## src/rtl/prog_loader_pkg.sv

```systemverilog
// Shared types and constants for the serial program-load link.
// Used by the loader FSM, its deserialiser and the driver side.
package prog_loader_pkg;

  localparam int FRAME_BITS = 13;
  localparam int ADDR_W     = 4;
  localparam int DATA_W     = 8;
  localparam int CNT_W      = $clog2(FRAME_BITS + 1);
  localparam int FOK_W      = 5;

  typedef enum logic [1:0] {
    LM_IDLE = 2'b00,
    LM_IMEM = 2'b01,
    LM_DMEM = 2'b10,
    LM_RUN  = 2'b11
  } link_mode_t;

  typedef enum logic [2:0] {
    IDLE,
    SHIFT_I,
    SHIFT_D,
    COMMIT,
    RUN,
    HALTED
  } loader_state_t;

  // Where the FSM goes when a mode is seen from IDLE (or after an abort)
  function automatic loader_state_t mode_state(link_mode_t m);
    loader_state_t s;
    unique case (m)
      LM_IMEM: s = SHIFT_I;
      LM_DMEM: s = SHIFT_D;
      LM_RUN:  s = RUN;
      default: s = IDLE;
    endcase
    return s;
  endfunction

endpackage

```

## src/rtl/frame_deser.sv

```systemverilog
// Frame deserialiser: right-shifting frame register with a
// saturating sample counter; full means a whole frame is held.
module frame_deser
  import prog_loader_pkg::*;
(
  input  logic                  clk,
  input  logic                  rst,
  input  logic                  din,
  input  logic                  shift_en,
  input  logic                  clr,
  output logic [FRAME_BITS-1:0] sr,
  output logic                  full
);

  logic [FRAME_BITS-1:0] sr_q;
  logic [CNT_W-1:0]      cnt_q;

  assign sr   = sr_q;
  assign full = (cnt_q == CNT_W'(FRAME_BITS));

  always_ff @(posedge clk) begin
    if (rst) begin
      sr_q  <= '0;
      cnt_q <= '0;
    end else begin
      if (shift_en)
        sr_q <= {din, sr_q[FRAME_BITS-1:1]};
      // clr with shift_en restarts a frame on this sample
      if (clr)
        cnt_q <= shift_en ? CNT_W'(1) : '0;
      else if (shift_en && !full)
        cnt_q <= cnt_q + CNT_W'(1);
    end
  end

endmodule

```

## src/rtl/prog_loader.sv

```systemverilog
// Receive side of the serial program-load link: frames into
// imem/dmem writes, then the core start/run/done handshake.
module prog_loader
  import prog_loader_pkg::*;
(
  input  logic              clk,
  input  logic              rst,
  input  logic              mosi_in,
  input  logic [1:0]        mode_in,
  input  logic              halt_in,
  output logic              imem_we,
  output logic              dmem_we,
  output logic [ADDR_W-1:0] mem_waddr,
  output logic [DATA_W-1:0] mem_wdata,
  output logic              core_start,
  output logic              core_run,
  output logic              done_out,
  output logic              frame_err,
  output logic [FOK_W-1:0]  frames_ok
);

  loader_state_t     state_q;
  logic              imem_we_q;
  logic              dmem_we_q;
  logic [ADDR_W-1:0] waddr_q;
  logic [DATA_W-1:0] wdata_q;
  logic              start_q;
  logic              run_q;
  logic              done_q;
  logic              err_q;
  logic [FOK_W-1:0]  fok_q;

  link_mode_t            mode;
  link_mode_t            origin;
  logic                  is_load;
  logic                  shift_en;
  logic                  clr;
  logic [FRAME_BITS-1:0] sr;
  logic                  full;

  assign mode    = link_mode_t'(mode_in);
  assign is_load = (mode == LM_IMEM) || (mode == LM_DMEM);
  assign origin  = (state_q == SHIFT_I) ? LM_IMEM : LM_DMEM;

  always_comb begin
    shift_en = 1'b0;
    clr      = 1'b0;
    unique case (state_q)
      IDLE: begin
        shift_en = is_load;
        clr      = is_load;
      end
      SHIFT_I, SHIFT_D: begin
        if (mode == origin) begin
          shift_en = 1'b1;
        end else if (mode != LM_IDLE) begin
          shift_en = is_load;
          clr      = 1'b1;
        end
      end
      COMMIT:  clr = 1'b1;
      default: ;
    endcase
  end

  frame_deser u_deser (
    .clk      (clk),
    .rst      (rst),
    .din      (mosi_in),
    .shift_en (shift_en),
    .clr      (clr),
    .sr       (sr),
    .full     (full)
  );

  always_ff @(posedge clk) begin
    if (rst) begin
      state_q   <= IDLE;
      imem_we_q <= 1'b0;
      dmem_we_q <= 1'b0;
      waddr_q   <= '0;
      wdata_q   <= '0;
      start_q   <= 1'b0;
      run_q     <= 1'b0;
      done_q    <= 1'b0;
      err_q     <= 1'b0;
      fok_q     <= '0;
    end else begin
      imem_we_q <= 1'b0;
      dmem_we_q <= 1'b0;
      start_q   <= 1'b0;
      unique case (state_q)
        IDLE: begin
          state_q <= mode_state(mode);
          if (mode == LM_RUN) begin
            start_q <= 1'b1;
            run_q   <= 1'b1;
          end
        end
        SHIFT_I, SHIFT_D: begin
          if (mode == LM_IDLE) begin
            state_q <= COMMIT;
            if (full) begin
              imem_we_q <= (state_q == SHIFT_I);
              dmem_we_q <= (state_q == SHIFT_D);
              waddr_q   <= sr[ADDR_W-1:0];
              wdata_q   <= sr[ADDR_W+DATA_W-1:ADDR_W];
              if (fok_q != '1)
                fok_q <= fok_q + FOK_W'(1);
            end else begin
              err_q <= 1'b1;
            end
            if (sr[FRAME_BITS-1])
              err_q <= 1'b1;
          end else if (mode != origin) begin
            // mode jumped without passing through idle: drop the frame
            err_q   <= 1'b1;
            state_q <= mode_state(mode);
            if (mode == LM_RUN) begin
              start_q <= 1'b1;
              run_q   <= 1'b1;
            end
          end
        end
        COMMIT: state_q <= IDLE;
        RUN: begin
          if (mode == LM_IDLE) begin
            state_q <= IDLE;
            run_q   <= 1'b0;
          end else if (halt_in) begin
            state_q <= HALTED;
            done_q  <= 1'b1;
          end
        end
        HALTED: begin
          if (mode != LM_RUN) begin
            state_q <= IDLE;
            run_q   <= 1'b0;
            done_q  <= 1'b0;
            if (mode != LM_IDLE)
              err_q <= 1'b1;
          end
        end
        default: state_q <= IDLE;
      endcase
    end
  end

  assign imem_we    = imem_we_q;
  assign dmem_we    = dmem_we_q;
  assign mem_waddr  = waddr_q;
  assign mem_wdata  = wdata_q;
  assign core_start = start_q;
  assign core_run   = run_q;
  assign done_out   = done_q;
  assign frame_err  = err_q;
  assign frames_ok  = fok_q;

endmodule
```

## config.mk

```make
export PLATFORM = ihp-sg13g2
export DESIGN_NAME = prog_loader
export DESIGN_NICKNAME = d
export VERILOG_FILES = /design/src/rtl/prog_loader_pkg.sv /design/src/rtl/frame_deser.sv /design/src/rtl/prog_loader.sv
export SDC_FILE = /design/constraint.sdc
export NUM_CORES = 1
export LEC_CHECK = 0
export ABC_CLOCK_PERIOD_IN_PS = 2000
export BUFFER_PORTS_ARGS = -buffer_cell sg13g2_buf_1
export CAP_MARGIN = 25
export CORE_MARGIN = 20
export CORE_UTILIZATION = 30
export CTS_BUF_LIST = sg13g2_buf_16
export DETAILED_ROUTE_END_ITERATION = 10
export GPL_TIMING_DRIVEN = 0
export PLACE_DENSITY = 0.51
export REMOVE_ABC_BUFFERS = 1
export SLEW_MARGIN = 0
export SYNTH_ARGS = -nofsm -noshare
export SYNTH_HDL_FRONTEND = slang
export SYNTH_SLANG_ARGS = --single-unit
```

## constraint.sdc

```tcl
create_clock -name clk -period 2 [get_ports clk]
set_clock_uncertainty 0.15 [all_clocks]
set_input_delay 0.1 -clock clk [delete_from_list [all_inputs] [get_ports clk]]
set_output_delay 0.1 -clock clk [all_outputs]
set_load 0.03 [all_outputs]
```

Word level (Yosys, flattened, before mapping)
Cells that the tools add are included.
{"block": "op_classes", "n_addsub": 2, "n_div": 0, "magnitude_cmp": 0, "n_bitwise": 3, "n_eq_ne": 23, "mul": 0, "mux": 37, "n_reduce_logical": 18, "shifts": 0}
{"operator": "2-to-1 mux 1 bit", "count": 21}
{"operator": "inequality test 2 bit (second input constant)", "count": 8}
{"operator": "2-to-1 mux 3 bit", "count": 5}
{"operator": "case mux 3 bit (4 select lines)", "count": 1}
{"operator": "AND reduction 5 bit", "count": 2}
{"operator": "case mux 3 bit (3 select lines)", "count": 1}
{"operator": "2-to-1 mux 4 bit", "count": 2}
{"operator": "case mux 1 bit (2 select lines)", "count": 4}
{"operator": "AND reduction 4 bit", "count": 2}
{"operator": "nonzero test 2 bit", "count": 4}
{"operator": "equality test 3 x 2 -> 1 bit (second input constant)", "count": 2}
{"operator": "equality test 3 bit (second input constant)", "count": 2}
{"operator": "inequality test 3 bit (second input constant)", "count": 2}
{"operator": "AND reduction 3 bit", "count": 2}
{"operator": "adder 5 x 1 -> 5 bit (second input constant)", "count": 1}
{"operator": "inequality test 5 bit (second input constant)", "count": 1}
{"operator": "adder 4 x 1 -> 4 bit (second input constant)", "count": 1}
{"operator": "equality test 2 bit (second input constant)", "count": 2}
{"operator": "equality test 4 bit (second input constant)", "count": 1}
{"operator": "inequality test 4 bit (second input constant)", "count": 1}
{"operator": "case mux 1 bit (4 select lines)", "count": 1}
{"operator": "nonzero test 4 bit", "count": 1}
{"operator": "OR reduction 4 bit", "count": 1}
{"operator": "equality test 3 x 1 -> 1 bit (second input constant)", "count": 1}
{"operator": "other kinds (12)", "count": 14}
{"block": "word_totals", "register_bits": 43, "out_inout_bits": 23, "word_cells": 95, "n_memories": 0, "romBits": 0, "in_bits": 6, "ramBits": 0, "latch_bits": 0}

Longest topological paths before layout
Gate-level depths: netlist of the first run.
{"block": "logic_depth", "word_depth": 8, "ltp_mapped": 7, "depth_no_buf": 4}

Hierarchy
From an unflattened synthesis of the first run, not the netlist that was laid out.
{"block": "unflattened", "hier_cells": 227, "area_unflattened_um2": 3781.1}
{"mod": "prog_loader", "area_each_um2": 2365.9, "seq_area_each_um2": 1273.7, "instances": 1, "cells_each": 148}
{"mod": "frame_deser", "area_each_um2": 1415.2, "seq_area_each_um2": 832.8, "instances": 1, "cells_each": 79}

Worst setup path after synthesis of the first run
OpenSTA, ideal clock, no wires.
{"block": "synth_path", "path_type": "register -> register", "start": "reg u_deser.cnt_q[2]", "end": "reg fok_q[1], in the netlist frames_ok[1]", "setup_time_ps": 122, "t_arrival_ps": 874, "slack_ps": 854, "path_stages_with_launch": 5, "path_buffers": 0, "period_less_slack_ps": 1146, "t_required_ps": 1728, "cell_sequence": "dfrbpq_1 nand3b_1 nor3_2 and4_1 mux2_1"}
{"block": "synth_between", "elab_chain_cells": 2}
{"item": "start, declared", "line_no": "frame_deser.sv:16", "rtl": "logic [CNT_W-1:0] cnt_q;"}
{"item": "start signal, assigned", "line_no": "frame_deser.sv:30", "rtl": "cnt_q <= shift_en ? CNT_W'(1) : '0;"}
{"item": "start signal, assigned", "line_no": "frame_deser.sv:32", "rtl": "cnt_q <= cnt_q + CNT_W'(1);"}
{"item": "equality test 4 bit", "line_no": "frame_deser.sv:19", "rtl": "assign full = (cnt_q == CNT_W'(FRAME_BITS));"}
{"item": "AND reduction 4 bit (no line)"}
{"item": "end signal, assigned", "line_no": "prog_loader.sv:109", "rtl": "fok_q <= fok_q + FOK_W'(1);"}
{"item": "end, declared", "line_no": "prog_loader.sv:31", "rtl": "logic [FOK_W-1:0] fok_q;"}
Every way passes these cells.
A chain may end at the register's enable or synchronous reset.

Worst setup path in the final report of the first run
{"block": "layout_path", "start": "reg state_q[0]", "end": "reg wdata_q[0], in the netlist mem_wdata[0]"}
{"block": "layout_between", "elab_chain_cells": 3, "elab_cells_between_ends": 4, "cone_classes": "eq/ne: 2; reduce/logical: 2"}
{"item": "start, declared", "line_no": "prog_loader.sv:22", "rtl": "loader_state_t state_q;"}
{"item": "start signal, assigned", "line_no": "prog_loader.sv:94", "rtl": "state_q <= mode_state(mode);"}
{"item": "start signal, assigned", "line_no": "prog_loader.sv:118", "rtl": "state_q <= mode_state(mode);"}
{"item": "equality test 3 x 1 -> 1 bit / equality test 3 x 2 -> 1 bit (equally long branches)", "line_no": "prog_loader.sv:92", "rtl": "unique case (state_q)"}
{"item": "OR reduction 2 bit *", "line_no": "prog_loader.sv:92"}
{"item": "AND reduction 3 bit (no line) *"}
{"item": "end signal, assigned", "line_no": "prog_loader.sv:107", "rtl": "wdata_q <= sr[ADDR_W+DATA_W-1:ADDR_W];"}
{"item": "end, declared", "line_no": "prog_loader.sv:26", "rtl": "logic [DATA_W-1:0] wdata_q;"}
Mark *: on every way between the ends. The rest lies on a longest branch, timed or not.

==> results.txt, run 1 <==
In this run, placement finished with an instance count of 329. Adding up every negative setup slack in the final design gives 0 ns. The Yosys warning count is 1, and the TritonCTS buffer count is 9.

The share of total power in the clock network is 0.409. Counting every instance in the synthesized netlist gives 248. The clock slew at the register clock pins of the worst setup and hold paths works out to 0.02 ns. The switching share of power is 0.173, and the number of DRC markers after the initial detailed-route iteration is 131.

In this run the remaining antenna-violating nets after routing total 0. The post-synthesis instance area is 3970 sq um, and the wire length per cell after detailed routing is 21.6 um. Maximum ir drop on the vdd rail: 4280 uV.

In this run the power density over the cells is 460 nW/um^2. The final clock period utilization by the worst path is 0.889. The worst setup path is captured at a register. The count of buffers added by post-CTS timing repair for setup was 0. The antenna cell count was 0.

In this run the number of H-tree levels came out at 3. The total area inside the core boundary comes to 12600 sq um. The worst register-to-register path ends at mem_wdata[0]. For the final routed wirelength across all metal layers, the log shows 7.46 mm. The worst setup path is launched from a register. The depth of the worst register-to-register path came out at 8. In this run, synthesis produced a sequential element count of 43. Fill cells in the final layout number 818. Buffers placed on the I/O ports in this run total 28. The first global-routing pass estimated 12.3 mm of wire. The number of remaining DRC errors was 0; the worst-case headroom to the max-slew limit was 0.914.

The clock sink count was 43. The number of max-fanout violations in the final report is 0, and the ratio of cells with drive above 1 in the final layout is 0.0319. Averaged over all synthesized cells, the footprint is 16.0 sq um. Placer's final routability congestion estimate: 0.479. Summed over all layers, the global routing overflow is 0. The growth of design area from synthesis to finish was 26.2%.

Detailed routing placed a total of 114 um of wire on Metal4. The highest net fanout along the worst path is 8, and the number of vias per cell is 5.54. The die area came out at 24000 sq um. In the layout the commonest cells are sg13g2_buf_1, sg13g2_dfrbpq_1, sg13g2_tiehi. The initial cell density of the core was 0.316. The total power is 2.30 mW, and the chip width is 155 um.

The number of search-and-repair iterations in the first detailed-routing pass is 4, and the multi-input logic area is 1650 sq um. At the later pin of the worst-skew pair, clock insertion delay measures 0.16 ns. The number of global-route vias before repair was 1957. After floorplanning, the core was divided into 29 placement rows. TritonCTS built the clock tree. After legalization and detailed placement, the total HPWL measured 5.87 mm. For the finished layout, the period the worst path requires is 1.78 ns. In the detailed route, the total length drawn on Metal3 is 3.18 mm. For the worst setup path, the data arrival time is 1.66 ns. In this run the power spent charging and discharging nets is 0.399 mW.

The flow ran to the end, and the final reports show no timing, DRC or antenna violations. At the end of the flow, the number of nets in the layout was 348. For the share of power burned in registers, the log shows 0.520. The internal power of the cells totals 1.90 mW. Data on the critical path is required at its endpoint by 1.88 ns. The run gives 0.531 as the sequential fraction of the synthesis area. CTS placed an instance of sg13g2_buf_16 at the clock tree root. In this run the register-to-register setup slack is 0.22 ns. Setup repair after global routing left no endpoint under its margin. Critical path class: register to register.

The number of antenna violations at the first check in global routing came out at 0. Startpoint of the most critical register-to-register path: state_q[0]. For this floorplan the total number of well-tap instances is 0.

For the leakage power, the log shows 487 nW. Number of setup violations in the final report: 0. For this block, the via count after detailed routing is 1910. Across the whole layout, storage elements account for 2110 sq um.

For the I/O pin total, the log shows 29. The clock passes through at most 2 buffers. Entering global routing, the biggest net connects 9 pins. Timing would allow up to 562 MHz. The final count of pins violating max slew is 0. In the final routing, the length of wire on Metal2 measures 4.16 mm.

The die is 155 um tall. For the post-layout instance count excluding filler cells, the log shows 345. Worst setup path startpoint: state_q[0]. Leaving out fill and tap cells, the most frequent cell in the layout is sg13g2_buf_1.

Number of distinct library cells after synthesis: 27. At the pin with the least slew margin, the transition time is 0.215 ns. For the aggregate global-route resource usage, the log shows 0.0456. In this run the worst hold path is classified as register to register. Following the worst setup path forward leads to its endpoint at mem_wdata[0].

Max-cap violations in this run came to 0. The tools report the number of failing hold endpoints at the final stage as 0. The portion of total power attributed to combinational logic came out at 0.071.
==> worst max-delay path, stage by stage (launching register included) <==
cell and delay (ns):
sg13g2_dfrbpq_1 0.20, sg13g2_buf_1 0.16, sg13g2_buf_1 0.18, sg13g2_nand2b_1 0.20, sg13g2_a21oi_2 0.12, sg13g2_buf_1 0.20, sg13g2_buf_1 0.23, sg13g2_nand3_1 0.13
sg13g2_a21oi_1 0.08
==> stage by stage <==
stage               instance area (sq um)  utilization  setup WS, ns  hold slack, ns
floorplan                            4130            -         0.653         0.00272
global placement                     4330        0.344         0.298           0.124
detailed placement                   4540        0.361         0.212           0.126
CTS                                  5010        0.398         0.200           0.145
global route                         5010        0.398       0.00697           0.163
finish                               5010        0.398         0.222           0.147
==> worst min-delay path by stage <==
| stage | start | endpoint | slack (ns) | depth (start not counted) |
|---|---|---|---|---|
| final | u_deser.sr[0] | u_deser.sr[0] | 0.15 | 2 |
| after global routing | u_deser.sr[0] | u_deser.sr[0] | 0.16 | 2 |
| after CTS | mode_in[0] | state_q[1] | 0.15 | 3 |
| after detailed placement | mosi_in | u_deser.sr[12] | 0.13 | 3 |
| after global placement | mosi_in | u_deser.sr[12] | 0.12 | 3 |
| after floorplan | rst | frames_ok[4] | 0.003 | 1 |
==> synth_stat cells (all sizes together) <==
library cell,n,share of area
and2,4,0.0091
a221oi,4,0.015
xnor2,1,0.0037
a21oi,39,0.091
nand3b,4,0.013
inv,10,0.014
xor2,3,0.011
nor3,7,0.018
dfrbpq,43,0.53
nor2b,7,0.016
a21o,1,0.0032
and4,1,0.0037
mux2,4,0.018
or3,2,0.0064
nor2,16,0.029
nand2,29,0.053
or2,2,0.0046
nand2b,7,0.016
nor4,3,0.0082
nand3,15,0.034
buf,18,0.037
tiehi,1,0.0018
o21ai,22,0.050
nand4,5,0.014
==> registers in the layout, summed over array words and instances (netlist names), 3 cells and up <==
name / cells
frames_ok: 5
mem_wdata: 8
u_deser.cnt_q: 4
mem_waddr: 4
state_q: 3
u_deser.sr: 13
==> final cells by class <==
class                           instances  share of cell area
Sequential cell                        43               0.421
Multi-Input combinational cell        176               0.330
Timing Repair Buffer                   59              0.0891
Clock buffer                            9              0.0815
Tie cell                               43              0.0623
Inverter                               10              0.0109
Clock inverter                          5             0.00543
==> metal layers <==
layer	vias to the layer above	global-route usage	share of wire
Metal5	-	0	0
Metal1	1044	-	-
Metal3	27	0.0690	0.43
Metal4	0	0	0.015
Metal2	839	0.120	0.56
==> cells by family after synthesis <==
| family | synth area share |
|---|---|
| mux | 0.0183 |
| xor+xnor | 0.0146 |
| simple gates | 0.225 |
| compound gates | 0.159 |
| other cells | 0.00183 |
| buf+inv | 0.0508 |
| flops | 0.531 |
==> power groups by stage <==
stage / clock network [mW] / registers (mW) / logic, mW
after global routing: 0.991 / 1.20 / 0.184
after CTS: 0.960 / 1.20 / 0.164
after global placement: 0 / 1.22 / 0.132
after detailed placement: 0 / 1.21 / 0.161
final: 0.941 / 1.20 / 0.162
after floorplan: 0 / 1.22 / 0.0844
==> what timing repair did <==
action	CTS	global route
resized for setup	0	0
setup endpoints to repair	0	0
hold buffers	2	0
hold endpoints to repair	2	0
(Power assumes the default switching activity.)
==> inputs of run 2 (changes only) <==
--- a/config.mk
+++ b/config.mk
@@ -7,13 +7,15 @@
 export LEC_CHECK = 0
 export ABC_CLOCK_PERIOD_IN_PS = 2000
 export BUFFER_PORTS_ARGS = -buffer_cell sg13g2_buf_1
-export CAP_MARGIN = 25
+export CAP_MARGIN = 20
+export CELL_PAD_IN_SITES_DETAIL_PLACEMENT = 1
+export CELL_PAD_IN_SITES_GLOBAL_PLACEMENT = 2
 export CORE_MARGIN = 20
 export CORE_UTILIZATION = 30
 export CTS_BUF_LIST = sg13g2_buf_16
 export DETAILED_ROUTE_END_ITERATION = 10
 export GPL_TIMING_DRIVEN = 0
-export PLACE_DENSITY = 0.51
+export PLACE_DENSITY = 0.7
 export REMOVE_ABC_BUFFERS = 1
 export SLEW_MARGIN = 0
 export SYNTH_ARGS = -nofsm -noshare
==> run 2 against run 1 <==
Net effect: sequential cell count did not move; via count fell by 1.2%; clock power barely moved; register-to-register slack gained 0.19 ns; cell count did not move; clock-buffer cell count is the same; maximum frequency is 12% higher; cell area stayed put; wire length rose by 13%; critical path depth shrank 1; highest routed layer unchanged.
==> results.txt, run 2 (synthesized netlist as in run 1, its figures left out) <==
The number of vias per cell is 5.47 (-1.2%), and the total power is 2.30 mW (+0.14%). The flip-flop count of the largest register, all copies and words added is 13 (unchanged), and the area occupied by registers is 2110 sq um (unchanged). The number of search-and-repair iterations in the first detailed-routing pass was 4 (unchanged); the die area was 24000 sq um (unchanged). The tools report the half-perimeter wire length after placement as 6.56 mm (+12%). The run gives 1887 (-1.2%) as the total via count after detailed routing. The most common cell after layout, fill and taps aside is sg13g2_buf_1.

The min-delay analysis places its worst path in the category input pin to register. The cell area power density is 460 nW/um^2 (+0.14%). Deepest level of the CTS H-tree: 3 (unchanged). Multi-input logic area: 1650 sq um (unchanged). For the endpoint arrival time on the critical path, the log shows 1.47 ns (-0.19 ns). The number of DRC markers after the initial detailed-route iteration was 75 (-43%).

The setup total negative slack is 0 ns (unchanged), and the shortest period the worst path allows is 1.59 ns (-0.188 ns). The flow ran to the end, and the final reports show no timing, DRC or antenna violations. The max-cap violation count was 0 (unchanged); the wire length per cell after detailed routing was 24.4 um (+13%). The number of antenna violations at the first check in global routing was 0 (unchanged); the final count of pins violating max slew was 0 (unchanged). In this run the critical register-to-register path is captured at mem_wdata[7].

Count of input and output buffers: 28 (unchanged). The register-to-register path setup slack was 0.41 ns (+0.19 ns). The number of setup violations in the final report came out at 0 (unchanged). The maximum number of buffers from clock root to sink was 2 (unchanged). In this run the most critical hold path is launched from mode_in[0]. The antenna cell count is 0 (unchanged).

The depth of the worst register-to-register path came out at 7 (-1). The tools report the number of global-route vias before repair as 2045 (+4.5%). The tools report the endpoint with the worst hold slack as state_q[1]. The tree is rooted in a sg13g2_buf_16.

The aggregate global-route resource usage is 0.0509 (+0.00530). The logs give 0.917 (+0.00239) for the worst-case headroom to the max-slew limit and 29 (unchanged) for the I/O pin total. The number of remaining DRC errors came out at 0 (unchanged).

For the number of antenna-violating nets in the routed design, the log shows 0 (unchanged). The TritonCTS buffer count was 9 (unchanged); the number of max-fanout violations in the final report was 0 (unchanged). The chip width came out at 155 um (unchanged). The cell with the largest stage delay on the worst path is sg13g2_buf_1. The post-cts repair resize count is 0 (unchanged).

Setup repair after global routing left no endpoint under its margin. The maximum cell stage delay along the critical path is 0.22 ns (about the same). Critical path class: register to register. TritonCTS built the clock tree.

The tools report the placeable core area as 12600 sq um (unchanged). The number of instances on the worst hold path is 3 (+1), and the filler cell count is 921 (+13%). The tools report the highest clock rate as 629 MHz (+12%). The vertical extent of the die is 155 um (unchanged).

The logs give 43 (unchanged) for the clock sink count and 8.42 mm (+13%) for the final routed wirelength across all metal layers. The initial cell density of the core was 0.316 (unchanged); the number of nets in the finished design was 348 (unchanged). The tools report the placer's final routability congestion estimate as 0.486 (+1.5%). STA classifies the critical path endpoint as a register.

The growth of design area from synthesis to finish is 26.2% (unchanged), and the highest net fanout along the worst path is 8 (unchanged). For the number of tapcells, the log shows 0 (unchanged). The ratio of cells with drive above 1 in the final layout is 0.0319 (unchanged).

The clock slew at the register clock pins of the worst setup and hold paths was 0.02 ns (about the same). The startpoint identified for the worst register-to-register timing path is state_q[0]. The latest clock arrival within the worst-skew pair was 0.16 ns (about the same). Leaving out fill and tap cells, the most frequent cells in the layout are sg13g2_buf_1, sg13g2_dfrbpq_1, sg13g2_tiehi.

For the number of cell rows, the log shows 29 (unchanged). The maximum ir drop on the vdd rail is 12100 uV (+180%), and the transition at the pin with the smallest max-transition slack is 0.209 ns (-0.00600 ns). Counting stages on the worst path, the most repeated cell is sg13g2_buf_1. The final clock period utilization by the worst path works out to 0.795 (-0.0938).

The leakage power came out at 462 nW (-5.0%). The pin count of the biggest net entering global routing is 9 (unchanged). The tools report the startpoint type of the worst setup path as a register. The required time at the endpoint of the critical path is 1.88 ns (about the same), and the number of failing hold endpoints at the final stage is 0 (unchanged). The sum of overflow across all layers after global routing was 0 (unchanged). Traced cell by cell, the critical path runs through buf_1 > nand2b_1 > a21oi_2 > buf_1 > buf_1 > nand3_1 > a21oi_1.

Global-route wire length before repair: 13.6 mm (+11%).
[run 2: cell counts in the layout (fill, tap and decap cells not counted)]
No cell type changed its count.
[run 2: metrics by stage]
stage	util	std cells	worst slack, ns	hold slack [ns]	area, sq um
floorplan	-	272	0.653	0.00272	4130
global placement	0.344	300	0.294	0.119	4330
detailed placement	0.361	329	0.328	0.144	4540
CTS	0.398	345	0.385	0.0532	5010
global route	0.398	345	0.292	0.0732	5010
finish	0.398	345	0.410	0.0662	5010
[run 2: cell type report]
| type | instances | area share |
|---|---|---|
| Tie cell | 43 | 0.0623 |
| Inverter | 10 | 0.0109 |
| Timing Repair Buffer | 59 | 0.0891 |
| Sequential cell | 43 | 0.421 |
| Clock buffer | 9 | 0.0815 |
| Clock inverter | 5 | 0.00543 |
| Multi-Input combinational cell | 176 | 0.330 |
[run 2: per-layer routing]
| layer | wire length, um | up-vias | GRT usage |
|---|---|---|---|
| Metal5 | 0 | - | 0 |
| Metal4 | 48 | 0 | 0 |
| Metal3 | 3690 | 14 | 0.0742 |
| Metal2 | 4680 | 839 | 0.137 |
| Metal1 | - | 1034 | - |
[run 2: report_power, final]
part           total (mW)  internal (mW)  switching, mW
combinational       0.166         0.0518          0.114
sequential           1.20           1.19        0.00860
clock               0.941          0.661          0.280
[run 2: how the worst max path moves through the flow]
stage	cells past startpoint	startpoint	slack (ns)	to
6_report	7	state_q[0]	0.41	mem_wdata[7]
5_1_grt	7	state_q[0]	0.29	mem_waddr[3]
4_1_cts	7	state_q[0]	0.38	mem_wdata[7]
3_5_place_dp	8	mode_in[0]	0.33	mem_wdata[7]
3_3_place_gp	5	mode_in[1]	0.29	frames_ok[1]
2_1_floorplan	4	state_q[0]	0.65	frames_ok[1]
[run 2: critical path, delay by kind of cell (launching register included)]
family / cells / cell delay [ns]
buf+inv: 3 / 0.59
simple gates: 2 / 0.32
flops: 1 / 0.20
compound gates: 2 / 0.20
[run 2: timing repair]
action,4_1_cts,5_1_grt
endpoints found under the hold margin,2,0
setup endpoints to repair,0,0
hold buffers,2,0
setup buffers,0,0
==> inputs of run 3 (changes only) <==
--- a/config.mk
+++ b/config.mk
@@ -5,7 +5,8 @@
 export SDC_FILE = /design/constraint.sdc
 export NUM_CORES = 1
 export LEC_CHECK = 0
-export ABC_CLOCK_PERIOD_IN_PS = 2000
+export ABC_AREA = 1
+export ABC_CLOCK_PERIOD_IN_PS = 1400
 export BUFFER_PORTS_ARGS = -buffer_cell sg13g2_buf_1
 export CAP_MARGIN = 20
 export CELL_PAD_IN_SITES_DETAIL_PLACEMENT = 1
@@ -15,7 +16,7 @@
 export CTS_BUF_LIST = sg13g2_buf_16
 export DETAILED_ROUTE_END_ITERATION = 10
 export GPL_TIMING_DRIVEN = 0
-export PLACE_DENSITY = 0.7
+export PLACE_DENSITY = 0.74
 export REMOVE_ABC_BUFFERS = 1
 export SLEW_MARGIN = 0
 export SYNTH_ARGS = -nofsm -noshare
==> constraint.sdc (replaced) <==
create_clock -name clk -period 1.4 [get_ports clk]
set_clock_uncertainty 0.15 [all_clocks]
set_input_delay 0.07 -clock clk [delete_from_list [all_inputs] [get_ports clk]]
set_output_delay 0.07 -clock clk [all_outputs]
set_load 0.03 [all_outputs]
==> run 3 against run 2 <==
Net effect: cell count decreased by 0.58%; sequential share of layout area increased by 1.1 points; sequential cell count unchanged; highest routed layer is now Metal3; clock power increased by 43%.
==> results.txt, run 3 <==
The run finished with clean final reports. The worst path setup slack after routing was 0.0645 ns (-0.345 ns). The tools report the startpoint of the most critical register-to-register path as state_q[2]. The shortest period the worst path allows was 1.34 ns (-0.255 ns). The critical path is of the register to register type. The vertical extent of the die came out at 152 um (-2.1%). The logs give 3750 sq um (-5.6%) for the post-synthesis instance area and 0 (unchanged) for the final count of pins violating max slew. Global-route wire length before repair: 11.8 mm (-13%). The total via count after detailed routing was 1767 (-6.4%). The run gives 0 (unchanged) as the number of tapcells.

Cell area power density: 740 nW/um^2 (+61%). The cell that appears most often on the critical path is sg13g2_nand2_2. The portion of synthesized cell area occupied by the leading cell type came out at 0.562 (+0.0314). The depth of the worst register-to-register path came out at 7 (unchanged). By area the synthesized netlist is led by sg13g2_dfrbpq_1, sg13g2_a21oi_1, sg13g2_o21ai_1, sg13g2_nand2_1, sg13g2_nor2_1. Number of setup violations in the final report: 0 (unchanged). The worst register-to-register path ends at state_q[1]. The most used flip-flop cell after synthesis is sg13g2_dfrbpq_1. The transition at the pin with the smallest max-transition slack works out to 0.263 ns (+0.0538 ns). The highest net fanout along the worst path came out at 8 (unchanged).

Leaving out fill and tap cells, the most frequent cells in the layout are sg13g2_tiehi, sg13g2_dfrbpq_1, sg13g2_buf_1. The tools report the half-perimeter wire length after placement as 5.58 mm (-15%). The number of instances in the synthesized netlist is 244 (-1.6%), and the latest clock arrival within the worst-skew pair is 0.16 ns (about the same).

For the number of cell rows, the log shows 28 (-3.4%). The flip-flop count of the largest register, all copies and words added works out to 13 (unchanged). The sum of overflow across all layers after global routing came out at 0 (unchanged). Most numerous cell in the Yosys netlist: sg13g2_dfrbpq_1. The logs give 421 nW (-9.1%) for the leakage power and 749 MHz (+19%) for the highest clock rate. The number of vias per cell works out to 5.15 (-5.8%).

Number of remaining DRC errors: 0 (unchanged). The filler cell count was 859 (-6.7%). The initial cell density of the core is 0.318 (+0.00235), and the deepest level of the CTS H-tree is 3 (unchanged). The run gives 0 ns (unchanged) as the setup total negative slack. The tightest min-delay check is of the input pin to register type. The run gives 0 (unchanged) as the number of antenna violations at the first check in global routing.

The number of DRC markers after the initial detailed-route iteration came out at 56 (-25%). CTS placed an instance of sg13g2_buf_16 at the clock tree root. Final routed wirelength across all metal layers: 7.20 mm (-14%).

The logs give 29 (unchanged) for the I/O pin total and 0.562 (+0.0314) for the sequential fraction of the synthesis area. The register-to-register path setup slack was 0.06 ns (-0.35 ns). Post-synthesis cell type with the largest combined area: sg13g2_dfrbpq_1.

The most common cell after layout, fill and taps aside was sg13g2_tiehi. The final clock period utilization by the worst path was 0.954 (+0.159); the number of antenna-violating nets in the routed design was 0 (unchanged). The number of flip-flops and latches in the synthesized netlist is 43 (unchanged).

The critical path goes through nor2_1 > nand2_2 > nand2_2 > buf_8 > a21oi_1 > nor3_1 > dlygate4sd3_1. The maximum ir drop on the vdd rail is 6320 uV (-48%), and the maximum cell stage delay along the critical path is 0.38 ns (+0.16 ns). The tools report the number of search-and-repair iterations in the first detailed-routing pass as 3 (-1). The tools report the number of distinct library cells after synthesis as 23 (-15%). For the max-cap violation count, the log shows 0 (unchanged). The cell with the largest stage delay on the worst path is sg13g2_dlygate4sd3_1. The logs give 9 (unchanged) for the TritonCTS buffer count and 0.0454 (-0.00548) for the aggregate global-route resource usage. The run gives 0 (unchanged) as the antenna cell count.

The tools report the worst-case headroom to the max-slew limit as 0.895 (-0.0214). The number of failing hold endpoints at the final stage is 0 (unchanged), and the wire length per cell after detailed routing is 21.0 um (-14%). The type of element capturing the critical path was a register. The ratio of cells with drive above 1 in the final layout works out to 0.0904 (+0.0585). The post-synthesis average cell area was 15.4 sq um (-4.0%); the placeable core area was 11800 sq um (-6.3%). The tools report the pin count of the biggest net entering global routing as 9 (unchanged). The clock slew at the register clock pins of the worst setup and hold paths is 0.02 ns (about the same).

The number of nets in the finished design was 346 (-0.57%). The critical path ends at state_q[1]. The Yosys warning count was 1 (unchanged). The count of input and output buffers is 28 (unchanged).

The tools report the endpoint arrival time on the critical path as 1.23 ns (-0.24 ns). TritonCTS built the clock tree. The tools report the number of global-route vias before repair as 1935 (-5.4%). The worst setup path is launched from a register. The number of max-fanout violations in the final report is 0 (unchanged). For the total power, the log shows 3.62 mW (+57%). The clock sink count was 43 (unchanged).

The required time at the endpoint of the critical path was 1.29 ns (-0.59 ns). Worst setup path startpoint: state_q[2]. The die area is 23000 sq um (-4.2%), and the growth of design area from synthesis to finish is 30.5%.

The chip width was 152 um (-2.1%). For the pre-CTS setup slack, the log shows -0.246 ns (-0.574 ns). The maximum number of buffers from clock root to sink is 2 (unchanged). Placer's final routability congestion estimate: 0.483 (-0.66%). Ranked by instance count, the synthesized netlist is headed by sg13g2_dfrbpq_1, sg13g2_a21oi_1, sg13g2_inv_1.

The number of instances on the worst hold path is 4 (+1).
## run 3: how the worst min path moves through the flow
stage	start	endpoint	slack [ns]
2_1_floorplan	rst	u_deser.cnt_q[1]	-0.03
3_3_place_gp	mode_in[0]	state_q[1]	0.12
3_5_place_dp	mode_in[0]	state_q[1]	0.13
4_1_cts	mode_in[1]	done_out	0.07
5_1_grt	mode_in[0]	done_out	0.11
6_report	mode_in[0]	done_out	0.08
## run 3: layer usage
| metal | wire length, um | vias up | track usage | part of all wire |
|---|---|---|---|---|
| Metal1 | - | 983 | - | - |
| Metal2 | 3990 | 784 | 0.114 | 0.55 |
| Metal3 | 3210 | 0 | 0.0726 | 0.45 |
| Metal4 | 0 | 0 | 0 | 0 |
| Metal5 | 0 | - | 0 | 0 |
## run 3: worst max-delay path, delay by kind of cell, from the launching register on
family,cells,cell delay [ns]
and+or+nand+nor,4,0.34
DFF,1,0.22
buffers and inverters,2,0.47
AOI/OAI and AO/OA,1,0.03
## run 3: metrics by stage
step	instances	util	instance area, sq um	hold WS, ns
after floorplan	277	-	3960	-0.0273
after global placement	305	0.353	4160	0.123
after detailed placement	321	0.363	4280	0.126
after CTS	340	0.409	4820	0.0740
after global routing	343	0.415	4890	0.107
final	343	0.415	4890	0.0791
## run 3: layout make-up
type / count / area [sq um] / share of cell area
Sequential cell: 43 / 2110 / 0.432
Multi-Input combinational cell: 158 / 1380 / 0.282
Timing Repair Buffer: 52 / 464 / 0.0950
Clock buffer: 9 / 408 / 0.0835
Tie cell: 43 / 312 / 0.0638
Inverter: 33 / 187 / 0.0382
Clock inverter: 5 / 27.2 / 0.00557
## run 3: logic make-up after synthesis
family,Yosys count,synth area share
buf+inv,42,0.0746
other cells,1,0.00194
simple gates,92,0.200
compound gates,65,0.157
flops,43,0.562
xor+xnor,1,0.00387
## run 3: power breakdown
group          total [mW]  internal (mW)  switching, mW
registers            1.86           1.80         0.0539
clock network        1.35          0.944          0.402
logic               0.413          0.159          0.255
total                3.62           2.91          0.710
## run 3: repair_timing
action                                  in CTS  in global routing
gates resized for setup                     10                  9
setup buffers                                1                  3
endpoints found under the setup margin      24                 22
pin swaps                                    1                  1
endpoints found under the hold margin        3                  0
hold buffers                                 4                  0
